[src/rtl/uart_rx.sv]
// uart_rx: 8N1 asynchronous serial receiver, LSB first.
// The rx pin is synchronised by two flops, then every FSM decision is taken
// from a short sample history of the synchronised line. A good frame loads
// data_out and pulses valid for one cycle. A low stop bit pulses frame_err
// once and the receiver then waits for the line to return high.
// Optional build macro: UART_RX_MAJORITY_EN selects 2-of-3 majority voting
// at each sample point. The default build takes a single sample.
module uart_rx #(
  parameter int CLKS_PER_BIT = 434
) (
  input  logic       clk,
  input  logic       nRst,
  input  logic       rx,
  output logic [7:0] data_out,
  output logic       valid,
  output logic       frame_err
);

  localparam int HALF = CLKS_PER_BIT / 2;
  localparam int CW   = $clog2(CLKS_PER_BIT);
  localparam logic [CW-1:0] HALF_T = CW'(HALF - 1);
  localparam logic [CW-1:0] FULL_T = CW'(CLKS_PER_BIT - 1);

  typedef enum logic [2:0] {
    IDLE      = 3'd0,
    START     = 3'd1,
    DATA      = 3'd2,
    STOP      = 3'd3,
    WAIT_HIGH = 3'd4
  } state_t;

  state_t        state, state_n;
  logic          sync_meta, rx_s;
  logic [2:0]    hist_q;
  logic [CW-1:0] cnt, cnt_n;
  logic [2:0]    bit_idx, bit_n;
  logic [7:0]    shift, shift_n;
  logic [7:0]    data_n;
  logic          valid_n, ferr_n;
  logic          line;
  logic          sample;

  // hist_q[0] is the line value the FSM acts on. hist_q[1] and hist_q[2]
  // hold the two previous cycles, which are the earlier majority votes.
  assign line = hist_q[0];

`ifdef UART_RX_MAJORITY_EN
  assign sample = (hist_q[0] & hist_q[1]) | (hist_q[0] & hist_q[2]) |
                  (hist_q[1] & hist_q[2]);
`else
  // The older history flops exist in both builds so that the register set
  // is the same. The single-sample decision does not use them.
  logic unused_hist;
  assign unused_hist = ^hist_q[2:1];
  assign sample      = hist_q[0];
`endif

  // Two-flop synchroniser followed by the sample history, all idle high.
  always_ff @(posedge clk or negedge nRst) begin
    if (!nRst) begin
      sync_meta <= 1'b1;
      rx_s      <= 1'b1;
      hist_q    <= 3'b111;
    end else begin
      sync_meta <= rx;
      rx_s      <= sync_meta;
      hist_q    <= {hist_q[1:0], rx_s};
    end
  end

  // State, counters, shift register and registered outputs.
  always_ff @(posedge clk or negedge nRst) begin
    if (!nRst) begin
      state     <= IDLE;
      cnt       <= '0;
      bit_idx   <= 3'd0;
      shift     <= 8'h00;
      data_out  <= 8'h00;
      valid     <= 1'b0;
      frame_err <= 1'b0;
    end else begin
      state     <= state_n;
      cnt       <= cnt_n;
      bit_idx   <= bit_n;
      shift     <= shift_n;
      data_out  <= data_n;
      valid     <= valid_n;
      frame_err <= ferr_n;
    end
  end

  // Next-state logic. Each timed state counts to its terminal value and
  // then acts on the sample. valid and frame_err come from mutually
  // exclusive branches of STOP, so they can never be high together.
  always_comb begin
    state_n = state;
    cnt_n   = cnt;
    bit_n   = bit_idx;
    shift_n = shift;
    data_n  = data_out;
    valid_n = 1'b0;
    ferr_n  = 1'b0;
    case (state)
      IDLE: begin
        cnt_n = '0;
        if (!line) state_n = START;
      end
      START: begin
        if (cnt == HALF_T) begin
          cnt_n = '0;
          if (sample) begin
            state_n = IDLE;
          end else begin
            state_n = DATA;
            bit_n   = 3'd0;
          end
        end else begin
          cnt_n = cnt + 1'b1;
        end
      end
      DATA: begin
        if (cnt == FULL_T) begin
          cnt_n   = '0;
          shift_n = {sample, shift[7:1]};
          if (bit_idx == 3'd7) state_n = STOP;
          else                 bit_n   = bit_idx + 3'd1;
        end else begin
          cnt_n = cnt + 1'b1;
        end
      end
      STOP: begin
        if (cnt == FULL_T) begin
          cnt_n = '0;
          if (sample) begin
            data_n  = shift;
            valid_n = 1'b1;
            state_n = IDLE;
          end else begin
            ferr_n  = 1'b1;
            state_n = WAIT_HIGH;
          end
        end else begin
          cnt_n = cnt + 1'b1;
        end
      end
      WAIT_HIGH: begin
        cnt_n = '0;
        if (line) state_n = IDLE;
      end
      default: begin
        state_n = IDLE;
        cnt_n   = '0;
      end
    endcase
  end

endmodule

[config.mk]
export PLATFORM = ihp-sg13g2
export DESIGN_NAME = uart_rx
export DESIGN_NICKNAME = d
export VERILOG_FILES = /design/src/rtl/uart_rx.sv
export SDC_FILE = /design/constraint.sdc
export NUM_CORES = 1
export LEC_CHECK = 0
export BUFFER_PORTS_ARGS = -buffer_cell sg13g2_buf_2
export CELL_PAD_IN_SITES_DETAIL_PLACEMENT = 0
export CELL_PAD_IN_SITES_GLOBAL_PLACEMENT = 1
export CORE_ASPECT_RATIO = 1.5
export CORE_MARGIN = 22
export CORE_UTILIZATION = 48
export CTS_CLUSTER_DIAMETER = 50
export DETAILED_ROUTE_END_ITERATION = 10
export HOLD_SLACK_MARGIN = 0.05
export MAX_ROUTING_LAYER = Metal4
export PLACE_DENSITY = 0.81
export SLEW_MARGIN = 10
export SYNTH_ARGS = -nofsm -noshare
export SYNTH_HDL_FRONTEND = slang
export SYNTH_SLANG_ARGS = --single-unit
[constraint.sdc]
create_clock -name clk -period 1.6 [get_ports clk]
set_input_delay 0.24 -clock clk [delete_from_list [all_inputs] [get_ports clk]]
set_output_delay 0.24 -clock clk [all_outputs]
set_load 0.005 [all_outputs]
# == Word level (Yosys, flattened, before mapping) ==
# Cells that the tools add are included.
# word_totals
register_bits,36
latchBits,0
ram_bits,0
mem_bits_ro,0
out_inout_bits,10
memories,0
# op_classes
addsub,2
n_mul,0
div,0
n_lt_le_gt_ge,0
n_eq_ne,15
shift,0
muxes,23
bitwise_logic,0
n_reduce_logical,7
# op_table
op,count
two-way mux 3 bit,11
two-way mux 9 bit,2
case mux 9 bit (2 select lines),1
"!= test 2 bit, second input constant",8
case mux 3 bit (5 select lines),1
"adder 9 x 1 -> 9 bit, second input constant",1
"equality test 9 x 8 -> 1 bit, second input constant",1
"equality test 9 bit, second input constant",1
"equality test 3 x 2 -> 1 bit, second input constant",2
"equality test 3 bit, second input constant",2
two-way mux 1 bit,6
case mux 3 bit (2 select lines),1
AND reduction 6 bit,1
AND reduction 5 bit,1
"adder 3 x 1 -> 3 bit, second input constant",1
"equality test 3 x 1 -> 1 bit, second input constant",1
logical NOT 3 bit,1
AND reduction 3 bit,1
two-way mux 2 bit,1
AND reduction 2 bit,1
nonzero test 2 bit,1
OR reduction 2 bit,1

# == Logic depth before layout (Yosys ltp) ==
# Gate-level depths: netlist of the first run.
# logic_depth
word_depth,4
ltp_mapped,7
depth_no_buf,5

# == Worst setup path after synthesis of the first run ==
# Ideal clock, no wire load.
# synth_path
kind,register to register
from,register cnt[0]
to,register data_out[0]
setup_ns,0.118
arrival_time_ns,1.009
t_required_ns,1.482
slack_ns,0.473
stages_incl_launch_ff,7
synth_period_minus_slack_ns,1.127
path_cell_list,dfrbpq_1 > nor2b_1 > and4_2 > and2_2 > nand4_1 > buf_4 > mux2_1
# synth_between
elab_chain_cells,2
# synth_rtl
item,line,text
from (decl),35,"logic [CW-1:0] cnt, cnt_n;"
from (signal assigned),83,cnt <= cnt_n;
equality test 9 bit,132,if (cnt == FULL_T) begin
AND reduction 3 bit (no line),n/a,
to (signal assigned),86,data_out <= data_n;
to (decl),14,"output logic [7:0] data_out,"
# No other way between the ends.
# A chain may end at the register's enable or synchronous reset.

# == Worst setup path after layout of the first run ==
# layout_path
from,register cnt[0]
to,register data_out[3]
# The elaborated chain is that of the path after synthesis.

==> impl_metrics.env, run 1 <==
export IMPL_sequential_area_um2=1760
export IMPL_path_cells="nor2b_1 > and4_2 > and2_2 > nand4_1 > buf_1 > mux2_1"
export IMPL_tns_ps=0
export IMPL_grt_first_pass_wirelength_um=6700
export IMPL_finalSetupViolCount=0
export IMPL_start_kind="flip-flop"
export IMPL_power_switching_share=0.202
export IMPL_floorplan_core_area_um2=5660
export IMPL_start_util=0.502
export IMPL_min_path_type="in -> reg"
export IMPL_num_rows=24
export IMPL_synth_area_top_cells="dfrbpq_1, mux2_1, nor2_1"
export IMPL_commonest_non_fill_non_tap_cell_in_the_layout="dfrbpq_1"
export IMPL_hold_bufs_inserted_after_cts=0
export IMPL_port_buffer_count=12
export IMPL_synth_yosys_warnings=1
export IMPL_cp_top_family="simple AND/OR/NAND/NOR gates"
export IMPL_synth_distinct_cells=26
export IMPL_finClkSkew_ps=3.45
export IMPL_critPathMaxFanout=7
export IMPL_post_synth_top_area_cell="dfrbpq_1"
export IMPL_place_ws_ps=300
export IMPL_maxCapViolations=0
export IMPL_post_route_period_util=0.824
export IMPL_worstMarginPinSlew_ps=260
export IMPL_synthesized_netlist_cell_count=133
export IMPL_pins_over_their_fanout_limit=0
export IMPL_critPathCaptureType="flip-flop"
export IMPL_gp_congestion=0.561
export IMPL_grt_start_max_net_pins=9
export IMPL_static_leakage_power_nw=171
export IMPL_power_share_combinational=0.125
export IMPL_critPathArrivalTime_ps=1420
export IMPL_tritoncts_clock_tree="done"
export IMPL_firstDrtPassIters=4
export IMPL_crit_required_ps=1710
export IMPL_cts_root_to_sink_buffers=2
export IMPL_synth_seq_area_share=0.620
export IMPL_syn_area_cell_um2=21.4
export IMPL_final_hold_violation_count=0
export IMPL_ys_seq_elements=36
export IMPL_antenna_found_initial=0
export IMPL_highest_clock_rate_mhz=758
export IMPL_dp_final_hpwl_um=3040
export IMPL_clock_network_fraction_of_total_power=0.201
export IMPL_cp_num_buf_inv=1
export IMPL_post_dp_cell_area_um2=2980
export IMPL_type_of_the_worst_setup_path="reg -> reg"
export IMPL_multiInputGateArea_um2=1000
export IMPL_cts_resized=0
export IMPL_die_h_um=138
export IMPL_synthDominantCellAreaShare=0.620
export IMPL_fin_ws_ps=281
export IMPL_die_width_um=107
export IMPL_detail_route_vias_per_cell=6.37
export IMPL_finish_instance_area_um2=3130
export IMPL_vias=1044
export IMPL_power_switching_w=0.000419
export IMPL_routed_wire_length_per_instance_um=25.6
export IMPL_grt_use_total=0.0607
export IMPL_p_int_w=0.00165
export IMPL_setup_repair_after_global_routing_missed_its_margin="no"
export IMPL_io_pins=13
export IMPL_worst_slew_margin_rel=0.896
export IMPL_run_status="finished clean"
export IMPL_routedLengthmetal2_um=2500
export IMPL_htreeDepth=3
export IMPL_cts_made_buffers=9
export IMPL_cts_root_buf="buf_4"
export IMPL_total_power_per_unit_cell_area_nw_per_um2=662
export IMPL_power_total_w=0.00207
export IMPL_drc_errors=0
export IMPL_antenna_violating_nets_post_route=0
export IMPL_slew_violations=0
export IMPL_grt_pass1_vias=1090
export IMPL_clk_latency_ps=220
export IMPL_tapcell_inserted=0
export IMPL_fin_nets=165
export IMPL_post_cts_repair_setup_buffers=0
export IMPL_power_sequential_fraction=0.675
export IMPL_antenna_diode_count=0
export IMPL_layout_common_cells="dfrbpq_1, mux2_1, nor2_1, buf_2, inv_1"
export IMPL_finalCriticalPeriod_ps=1320
export IMPL_worst_path_largest_cell_delay_ps=250
export IMPL_clock_sink_count=36
export IMPL_detailroute_wirelength_metal3_um=1640
export IMPL_drt_initial_drc_count=95
export IMPL_drt_wl_total_um=4200
export IMPL_syn_nets=136
export IMPL_die_area_um2=14800
export IMPL_crit_slowest_cell="dfrbpq_1"
export IMPL_irDropWorstVdd_mv=2.21
export IMPL_clk_transition_reported_paths_ps=40
export IMPL_fillers=316
export IMPL_syn_cell_area_um2=2840
export IMPL_fraction_of_final_layout_cells_with_drive_strength_greater_than_1=0.146
export IMPL_metal4WireLength_um=71
export IMPL_syn2layout_area_growth_pct=10.1
export IMPL_globalRoute_totalOverflow=0
[power groups by stage]
stage / clock network [W] / logic [W] / registers, W
4_1_cts: 0.000431 / 0.000260 / 0.00139
3_3_place_gp: 0 / 0.000251 / 0.00140
6_report: 0.000416 / 0.000258 / 0.00140
3_5_place_dp: 0 / 0.000253 / 0.00141
2_1_floorplan: 0 / 0.000199 / 0.00139
5_1_grt: 0.000470 / 0.000289 / 0.00140
[registers in the layout, summed over array words and instances, names as in the netlist]
signal / count
cnt: 9
data_out: 8
shift: 8
bit_idx: 3
state: 3
frame_err: 1
hist_q: 1
rx_s: 1
sync_meta: 1
valid: 1
[worst register-to-register path, stage delays in order, from the launching register on]
cell and delay, ps:
dfrbpq_1 250, nor2b_1 130, and4_2 220, and2_2 130
nand4_1 130, buf_1 180, mux2_1 170
[path summary, 6_finish.rpt]
check | start | to | depth (start not counted) | slack, ps
max in group asynchronous | nRst | shift[4]$_DFFE_PN0P_ | 2 | 1070
min | rx | sync_meta$_DFF_PN1_ | 2 | 120
min in group asynchronous | nRst | data_out[2]$_DFFE_PN0P_ | 1 | 230
max | cnt[0]$_DFF_PN0_ | data_out[3]$_DFFE_PN0P_ | 6 | 280
min reg2reg | sync_meta$_DFF_PN1_ | rx_s$_DFF_PN1_ | 0 | 190
max reg2reg | cnt[0]$_DFF_PN0_ | data_out[3]$_DFFE_PN0P_ | 6 | 280
[per-stage QoR]
step / hold slack (ps) / utilization / std cells
final: 120 / 0.553 / 164
after global routing: 93.5 / 0.553 / 164
after CTS: 107 / 0.553 / 164
after detailed placement: 184 / 0.526 / 151
after global placement: 185 / 0.526 / 151
after floorplan: 184 / - / 133
[layout make-up]
type,count,share of cell area
repair buffers,21,0.0556
inverters,7,0.0122
clock inverters,4,0.00695
clock buffers,9,0.0417
flip-flops and latches,36,0.563
multi-input cells,87,0.320
[per-layer routing]
| metal | GRT usage | vias up | part of all wire |
|---|---|---|---|
| Metal1 | - | 551 | - |
| Metal2 | 0.120 | 484 | 0.59 |
| Metal4 | 0.000972 | 0 | 0.017 |
| Metal3 | 0.0612 | 9 | 0.39 |
| Metal5 | - | - | 0 |
[synth_stat cells (all sizes together)]
cell type,count
and2,3
nand3,8
buf,3
or3,1
nor2b,5
nor2,12
a21oi,7
xnor2,3
nand2b,2
dfrbpq,36
nor4,2
nand4,3
inv,7
and4,3
nand2,5
a21o,1
and3,1
xor2,5
nor3,1
mux2,16
a22oi,1
o21ai,6
nand3b,2
[kinds of logic after synthesis]
group           share of synthesized area
simple gates                        0.160
flops                               0.620
buf+inv                            0.0268
xor+xnor                           0.0408
mux                                 0.102
compound gates                     0.0498
Note: power is estimated with default switching activity, not from simulation.
==> run 2, diff against run 1 <==
ABC_AREA = 1   (was not set)
CORE_UTILIZATION = 42   (was 48)
PLACE_DENSITY = 0.77   (was 0.81)
clock period = 1.17 ns   (was 1.6 ns; I/O delays follow)
==> run 2 against run 1 <==
Effect of this change:
- register-to-register slack lost 140 ps
- clock power grew 39%
- area after synthesis grew 9.7%
- via count grew 24%
- critical path type unchanged
- first-iteration DRC count shrank 45%
- sequential cell count is the same
- setup slack lost 140 ps
- clock skew is essentially flat
- synthesized cell count grew 47%
- combinational power grew 95%
- cell count grew 41%
- core utilization shrank 7.0 points
==> impl_metrics.env, run 2 <==
export IMPL_run_status="finished clean"
export IMPL_worst_slew_margin_rel=0.896
export IMPL_syn_cell_area_um2=3120
export IMPL_port_buffer_count=12
export IMPL_worst_r2r_cell_count=7
export IMPL_detail_route_vias_per_cell=5.61
export IMPL_hold_slack_ps=163
export IMPL_detailroute_wirelength_metal3_um=1900
export IMPL_min_path_type="in -> async"
export IMPL_syn_nets=199
export IMPL_fin_nets=232
export IMPL_synth_most_common_cell="nand2_1"
export IMPL_antenna_violating_nets_post_route=0
export IMPL_die_area_um2=17100
export IMPL_place_ws_ps=93.5
export IMPL_ys_seq_elements=36
export IMPL_synthTopCellsByCount="nand2_1, dfrbpq_1, inv_1"
export IMPL_synthesized_netlist_cell_count=196
export IMPL_drt_initial_drc_count=52
export IMPL_tritoncts_clock_tree="done"
export IMPL_finalSetupViolCount=0
export IMPL_vias=1295
export IMPL_finalCriticalPeriod_ps=1030
export IMPL_syn2layout_area_growth_pct=10.7
export IMPL_clock_sink_count=36
export IMPL_synth_seq_area_share=0.565
export IMPL_floorplan_core_area_um2=7150
export IMPL_final_hold_violation_count=0
export IMPL_gp_congestion=0.578
export IMPL_clk_latency_ps=230
export IMPL_r2r_setup_slack_ps=140
export IMPL_r2r_start="cnt[3]$_DFF_PN0_"
export IMPL_routed_wire_length_per_instance_um=21.3
export IMPL_drt_wl_total_um=4920
export IMPL_drc_errors=0
export IMPL_firstDrtPassIters=4
export IMPL_fillers=426
export IMPL_regMostFlops="cnt"
export IMPL_die_h_um=150
export IMPL_metal4WireLength_um=64
export IMPL_critPathMaxFanout=6
export IMPL_synth_area_top_cells="dfrbpq_1, nand2_1, o21ai_1"
export IMPL_biggestRegsByFlops="cnt x9, data_out x8, shift x8"
export IMPL_largest_register_ff_count=9
export IMPL_worst_path_largest_cell_delay_ps=260
export IMPL_die_width_um=114
export IMPL_num_rows=27
export IMPL_crit_slowest_cell="dfrbpq_1"
export IMPL_critPathCaptureType="flip-flop"
export IMPL_clk_transition_reported_paths_ps=40
export IMPL_grt_use_total=0.0618
export IMPL_combinational_family_with_the_most_area_after_synthesis="simple AND/OR/NAND/NOR gates"
export IMPL_grt_start_max_net_pins=9
export IMPL_dp_final_hpwl_um=3730
export IMPL_synth_xor_area_frac=0.00465
export IMPL_start_util=0.436
export IMPL_maxCapViolations=0
export IMPL_layout_common_cells="nand2_1, dfrbpq_1, inv_1"
export IMPL_synthDominantCellAreaShare=0.565
export IMPL_synthMuxAreaShare=0
export IMPL_grt_pass1_vias=1325
export IMPL_pins_over_their_fanout_limit=0
export IMPL_antenna_found_initial=0
export IMPL_post_dp_cell_area_um2=3270
export IMPL_highest_clock_rate_mhz=970
export IMPL_globalRoute_totalOverflow=0
export IMPL_critical_path_top_cell_by_count="nand2_1"
export IMPL_type_of_the_worst_setup_path="reg -> reg"
export IMPL_irDropWorstVdd_mv=10.3
export IMPL_total_power_per_unit_cell_area_nw_per_um2=861
export IMPL_crit_start="cnt[3]$_DFF_PN0_"
export IMPL_fraction_of_final_layout_cells_with_drive_strength_greater_than_1=0.234
export IMPL_synth_yosys_warnings=1
export IMPL_path_cells="nand2_1 > nor2_2 > nand3_1 > nand2_2 > nand3_1 > nand2_1 > nand2_1"
export IMPL_worstSetupEndpoint="bit_idx[2]$_DFFE_PN0P_"
export IMPL_critPathArrivalTime_ps=1140
export IMPL_commonest_non_fill_non_tap_cell_in_the_layout="nand2_1"
export IMPL_tapcell_inserted=0
export IMPL_timing_rr_end="bit_idx[2]$_DFFE_PN0P_"
export IMPL_worstMarginPinSlew_ps=260
export IMPL_grt_first_pass_wirelength_um=7940
export IMPL_slew_violations=0
export IMPL_static_leakage_power_nw=243
export IMPL_synthSimpleGateAreaFrac=0.303
export IMPL_antenna_diode_count=0
export IMPL_tns_ps=0
export IMPL_cts_root_buf="buf_4"
export IMPL_post_synth_top_area_cell="dfrbpq_1"
export IMPL_crit_required_ps=1280
export IMPL_synth_compound_area_share=0.0657
export IMPL_cts_root_to_sink_buffers=2
export IMPL_post_route_period_util=0.881
export IMPL_routedLengthmetal2_um=2950
export IMPL_fin_ws_ps=139
export IMPL_synth_distinct_cells=22
export IMPL_syn_area_cell_um2=15.9
export IMPL_synthFlopType="dfrbpq_1"
export IMPL_htreeDepth=3
export IMPL_start_kind="flip-flop"
export IMPL_cts_made_buffers=9
export IMPL_finClkSkew_ps=3.75
export IMPL_io_pins=13
export IMPL_finish_instance_area_um2=3450
[run 2: what timing repair did]
| item | in CTS | in global routing |
|---|---|---|
| hold buffers | 1 | 0 |
| setup endpoints to repair | 0 | 6 |
| endpoints found under the hold margin | 1 | 0 |
| setup buffers | 0 | 1 |
| resized for setup | 0 | 1 |
[run 2: per-stage QoR]
stage | instances | power (W) | util
global placement | 216 | 0.00241 | 0.458
global route | 231 | 0.00312 | 0.483
CTS | 230 | 0.00300 | 0.481
finish | 231 | 0.00297 | 0.483
floorplan | 196 | 0.00227 | -
detailed placement | 216 | 0.00241 | 0.458
[run 2: worst min path at each step]
stage	from	end	slack, ps
3_3_place_gp	rx_s$_DFF_PN1_	hist_q[0]$_DFF_PN1_	190
3_5_place_dp	sync_meta$_DFF_PN1_	rx_s$_DFF_PN1_	190
5_1_grt	nRst	state[1]$_DFFE_PN0P_	150
2_1_floorplan	rx_s$_DFF_PN1_	hist_q[0]$_DFF_PN1_	180
4_1_cts	nRst	state[1]$_DFFE_PN0P_	160
6_report	nRst	state[1]$_DFFE_PN0P_	160
[run 2: area by class of cell]
type                    instances  area (um^2)  area share
clock buffers                   9          131      0.0378
clock inverters                 4         21.8     0.00631
inverters                      27          161      0.0468
multi-input cells             131         1160       0.337
flip-flops and latches         36         1770       0.511
repair buffers                 24          209      0.0604
[run 2: worst max-delay path: cells and delay by family (launching register included)]
kind | cells | cell delay [ps]
simple gates | 7 | 660
flops | 1 | 260
[run 2: cell families (layout without fill, tap and decap cells)]
logic type | Yosys count | count (layout)
flip-flops | 36 | 36
buffers and inverters | 29 | 64
AND/OR/NAND/NOR | 108 | 108
AO/OA/AOI/OAI | 22 | 22
XOR/XNOR | 1 | 1
[run 2: where the power goes]
part | internal, W | total [W] | switching (W)
Clock | 0.000292 | 0.000577 | 0.000285
Sequential | 0.00180 | 0.00189 | 0.0000922
Combinational | 0.000174 | 0.000502 | 0.000329
Total | 0.00227 | 0.00297 | 0.000706
[run 2: metal layers]
metal,track usage,vias up,share of wire
Metal5,-,-,0
Metal4,0,0,0.013
Metal3,0.0625,16,0.39
Metal2,0.123,558,0.60
Metal1,-,721,-
==> run 3, diff against run 2 <==
ABC_AREA = 0   (was 1)
CORE_UTILIZATION = 44   (was 42)
PLACE_DENSITY = 0.78   (was 0.77)
==> run 3 against run 2 <==
Effect of this change:
- clock skew increased by 3.0 ps
- cell count fell by 20%
- power down 2.1%
- sequential share of layout area rose by 1.3 points
- critical endpoint is now data_out[3]$_DFFE_PN0P_
- sequential power about the same
- clock power about the same
==> impl_metrics.env, run 3 (synthesized netlist as in run 1, its figures left out) <==
export IMPL_pins_over_their_fanout_limit=0
export IMPL_floorplan_core_area_um2=6170
export IMPL_num_rows=25
export IMPL_clock_sink_count=36
export IMPL_power_switching_share=0.208
export IMPL_finClkSkew_ps=6.78
export IMPL_slew_violations=0
export IMPL_io_pins=13
export IMPL_globalRoute_totalOverflow=0
export IMPL_highest_clock_rate_mhz=866
export IMPL_cts_root_buf="buf_4"
export IMPL_final_core_utilization=0.545
export IMPL_vias=1143
export IMPL_grt_start_max_net_pins=9
export IMPL_antenna_found_initial=0
export IMPL_syn2layout_area_growth_pct=18.3
export IMPL_critPathMaxFanout=4
export IMPL_power_switching_w=0.000605
export IMPL_type_of_the_worst_setup_path="reg -> reg"
export IMPL_gp_congestion=0.591
export IMPL_crit_required_ps=1280
export IMPL_cts_root_to_sink_buffers=2
export IMPL_fillers=335
export IMPL_routed_wire_length_per_instance_um=24.1
export IMPL_numPlacedInstances=168
export IMPL_port_buffer_count=12
export IMPL_metal4WireLength_um=66
export IMPL_total_power_per_unit_cell_area_nw_per_um2=866
export IMPL_irDropWorstVdd_mv=7.02
export IMPL_regMostFlops="cnt"
export IMPL_drc_errors=0
export IMPL_static_leakage_power_nw=193
export IMPL_die_area_um2=15600
export IMPL_multiInputGateArea_um2=1030
export IMPL_drt_initial_drc_count=61
export IMPL_cts_made_buffers=9
export IMPL_start_util=0.461
export IMPL_detail_route_vias_per_cell=6.18
export IMPL_power_total_w=0.00291
export IMPL_power_sequential_fraction=0.645
export IMPL_clk_transition_reported_paths_ps=40
export IMPL_setup_repair_after_global_routing_missed_its_margin="yes"
export IMPL_p_int_w=0.00231
export IMPL_tritoncts_clock_tree="done"
export IMPL_biggestRegsByFlops="cnt x9, data_out x8, shift x8"
export IMPL_dp_final_hpwl_um=3190
export IMPL_finish_instance_area_um2=3360
export IMPL_detailroute_wirelength_metal3_um=1650
export IMPL_clk_latency_ps=230
export IMPL_worst_slew_margin_rel=0.917
export IMPL_antenna_violating_nets_post_route=0
export IMPL_htreeDepth=3
export IMPL_fin_nets=186
export IMPL_r2r_start="cnt[8]$_DFF_PN0_"
export IMPL_critPathCaptureType="flip-flop"
export IMPL_grt_first_pass_wirelength_um=6940
export IMPL_maxCapViolations=0
export IMPL_post_dp_cell_area_um2=3110
export IMPL_drt_wl_total_um=4460
export IMPL_power_share_combinational=0.156
export IMPL_post_route_period_util=0.987
export IMPL_min_path_type="in -> async"
export IMPL_hold_slack_ps=186
export IMPL_sequential_area_um2=1760
export IMPL_antenna_diode_count=0
export IMPL_die_h_um=142
export IMPL_critPathArrivalTime_ps=1260
export IMPL_run_status="finished clean"
export IMPL_commonest_non_fill_non_tap_cell_in_the_layout="dfrbpq_1"
export IMPL_start_kind="flip-flop"
export IMPL_grt_pass1_vias=1094
export IMPL_tapcell_inserted=0
export IMPL_finalSetupViolCount=0
export IMPL_die_width_um=110
export IMPL_finalCriticalPeriod_ps=1150
export IMPL_grt_use_total=0.0598
export IMPL_layout_common_cells="dfrbpq_1, buf_1, mux2_1"
export IMPL_routedLengthmetal2_um=2740
export IMPL_fraction_of_final_layout_cells_with_drive_strength_greater_than_1=0.184
export IMPL_crit_start="cnt[8]$_DFF_PN0_"
export IMPL_firstDrtPassIters=4
export IMPL_clock_network_fraction_of_total_power=0.199
export IMPL_largest_register_ff_count=9
export IMPL_final_cell_count_no_fill=185
export IMPL_final_hold_violation_count=0
export IMPL_worstMarginPinSlew_ps=209
-- run 3: final timing paths --
kind	slack (ps)	cells past startpoint	endpoint
max in group asynchronous	700	2	data_out[0]$_DFFE_PN0P_
min	190	1	shift[2]$_DFFE_PN0P_
min reg2reg	190	0	hist_q[0]$_DFF_PN1_
max reg2reg	20	6	data_out[3]$_DFFE_PN0P_
max	20	6	data_out[3]$_DFFE_PN0P_
min in group clk	190	0	hist_q[0]$_DFF_PN1_
-- run 3: layout make-up --
type | count | area share
flip-flops and latches | 36 | 0.525
multi-input cells | 87 | 0.308
repair buffers | 42 | 0.111
clock buffers | 9 | 0.0389
inverters | 7 | 0.0113
clock inverters | 4 | 0.00648
-- run 3: through the flow --
step / setup slack (ps) / TNS, ps
after floorplan: 42.6 / 0
after global placement: 16.4 / 0
after detailed placement: 5.58 / 0
after CTS: -11.6 / -45.6
after global routing: -15.4 / -75.2
final: 15.6 / 0
-- run 3: critical path, stage by stage (launching register included) --
cell	delay [ps]
dfrbpq_1	190
nor2b_1	100
and4_2	200
and2_2	120
nand4_1	130
buf_2	140
mux2_1	140
-- run 3: layer usage --
layer   vias to the layer above  share of wire  GRT usage
Metal1                      597              -          -
Metal2                      522           0.61      0.129
Metal3                       24           0.37     0.0533
Metal4                        0          0.015          0
Metal5                        -              0          -
-- run 3: power groups by stage --
stage / Combinational [W] / Clock (W) / Sequential [W]
finish: 0.000453 / 0.000580 / 0.00188
global route: 0.000495 / 0.000645 / 0.00189
CTS: 0.000428 / 0.000593 / 0.00188
detailed placement: 0.000419 / 0 / 0.00190
global placement: 0.000410 / 0 / 0.00189
floorplan: 0.000272 / 0 / 0.00190
-- run 3: what timing repair did --
action                                  CTS  global route
endpoints found under the setup margin    7            22
pin swaps                                 0             4
gates resized for setup                   0            11
endpoints found under the hold margin     1             0
hold buffers                              1             0
setup buffers                             0             3
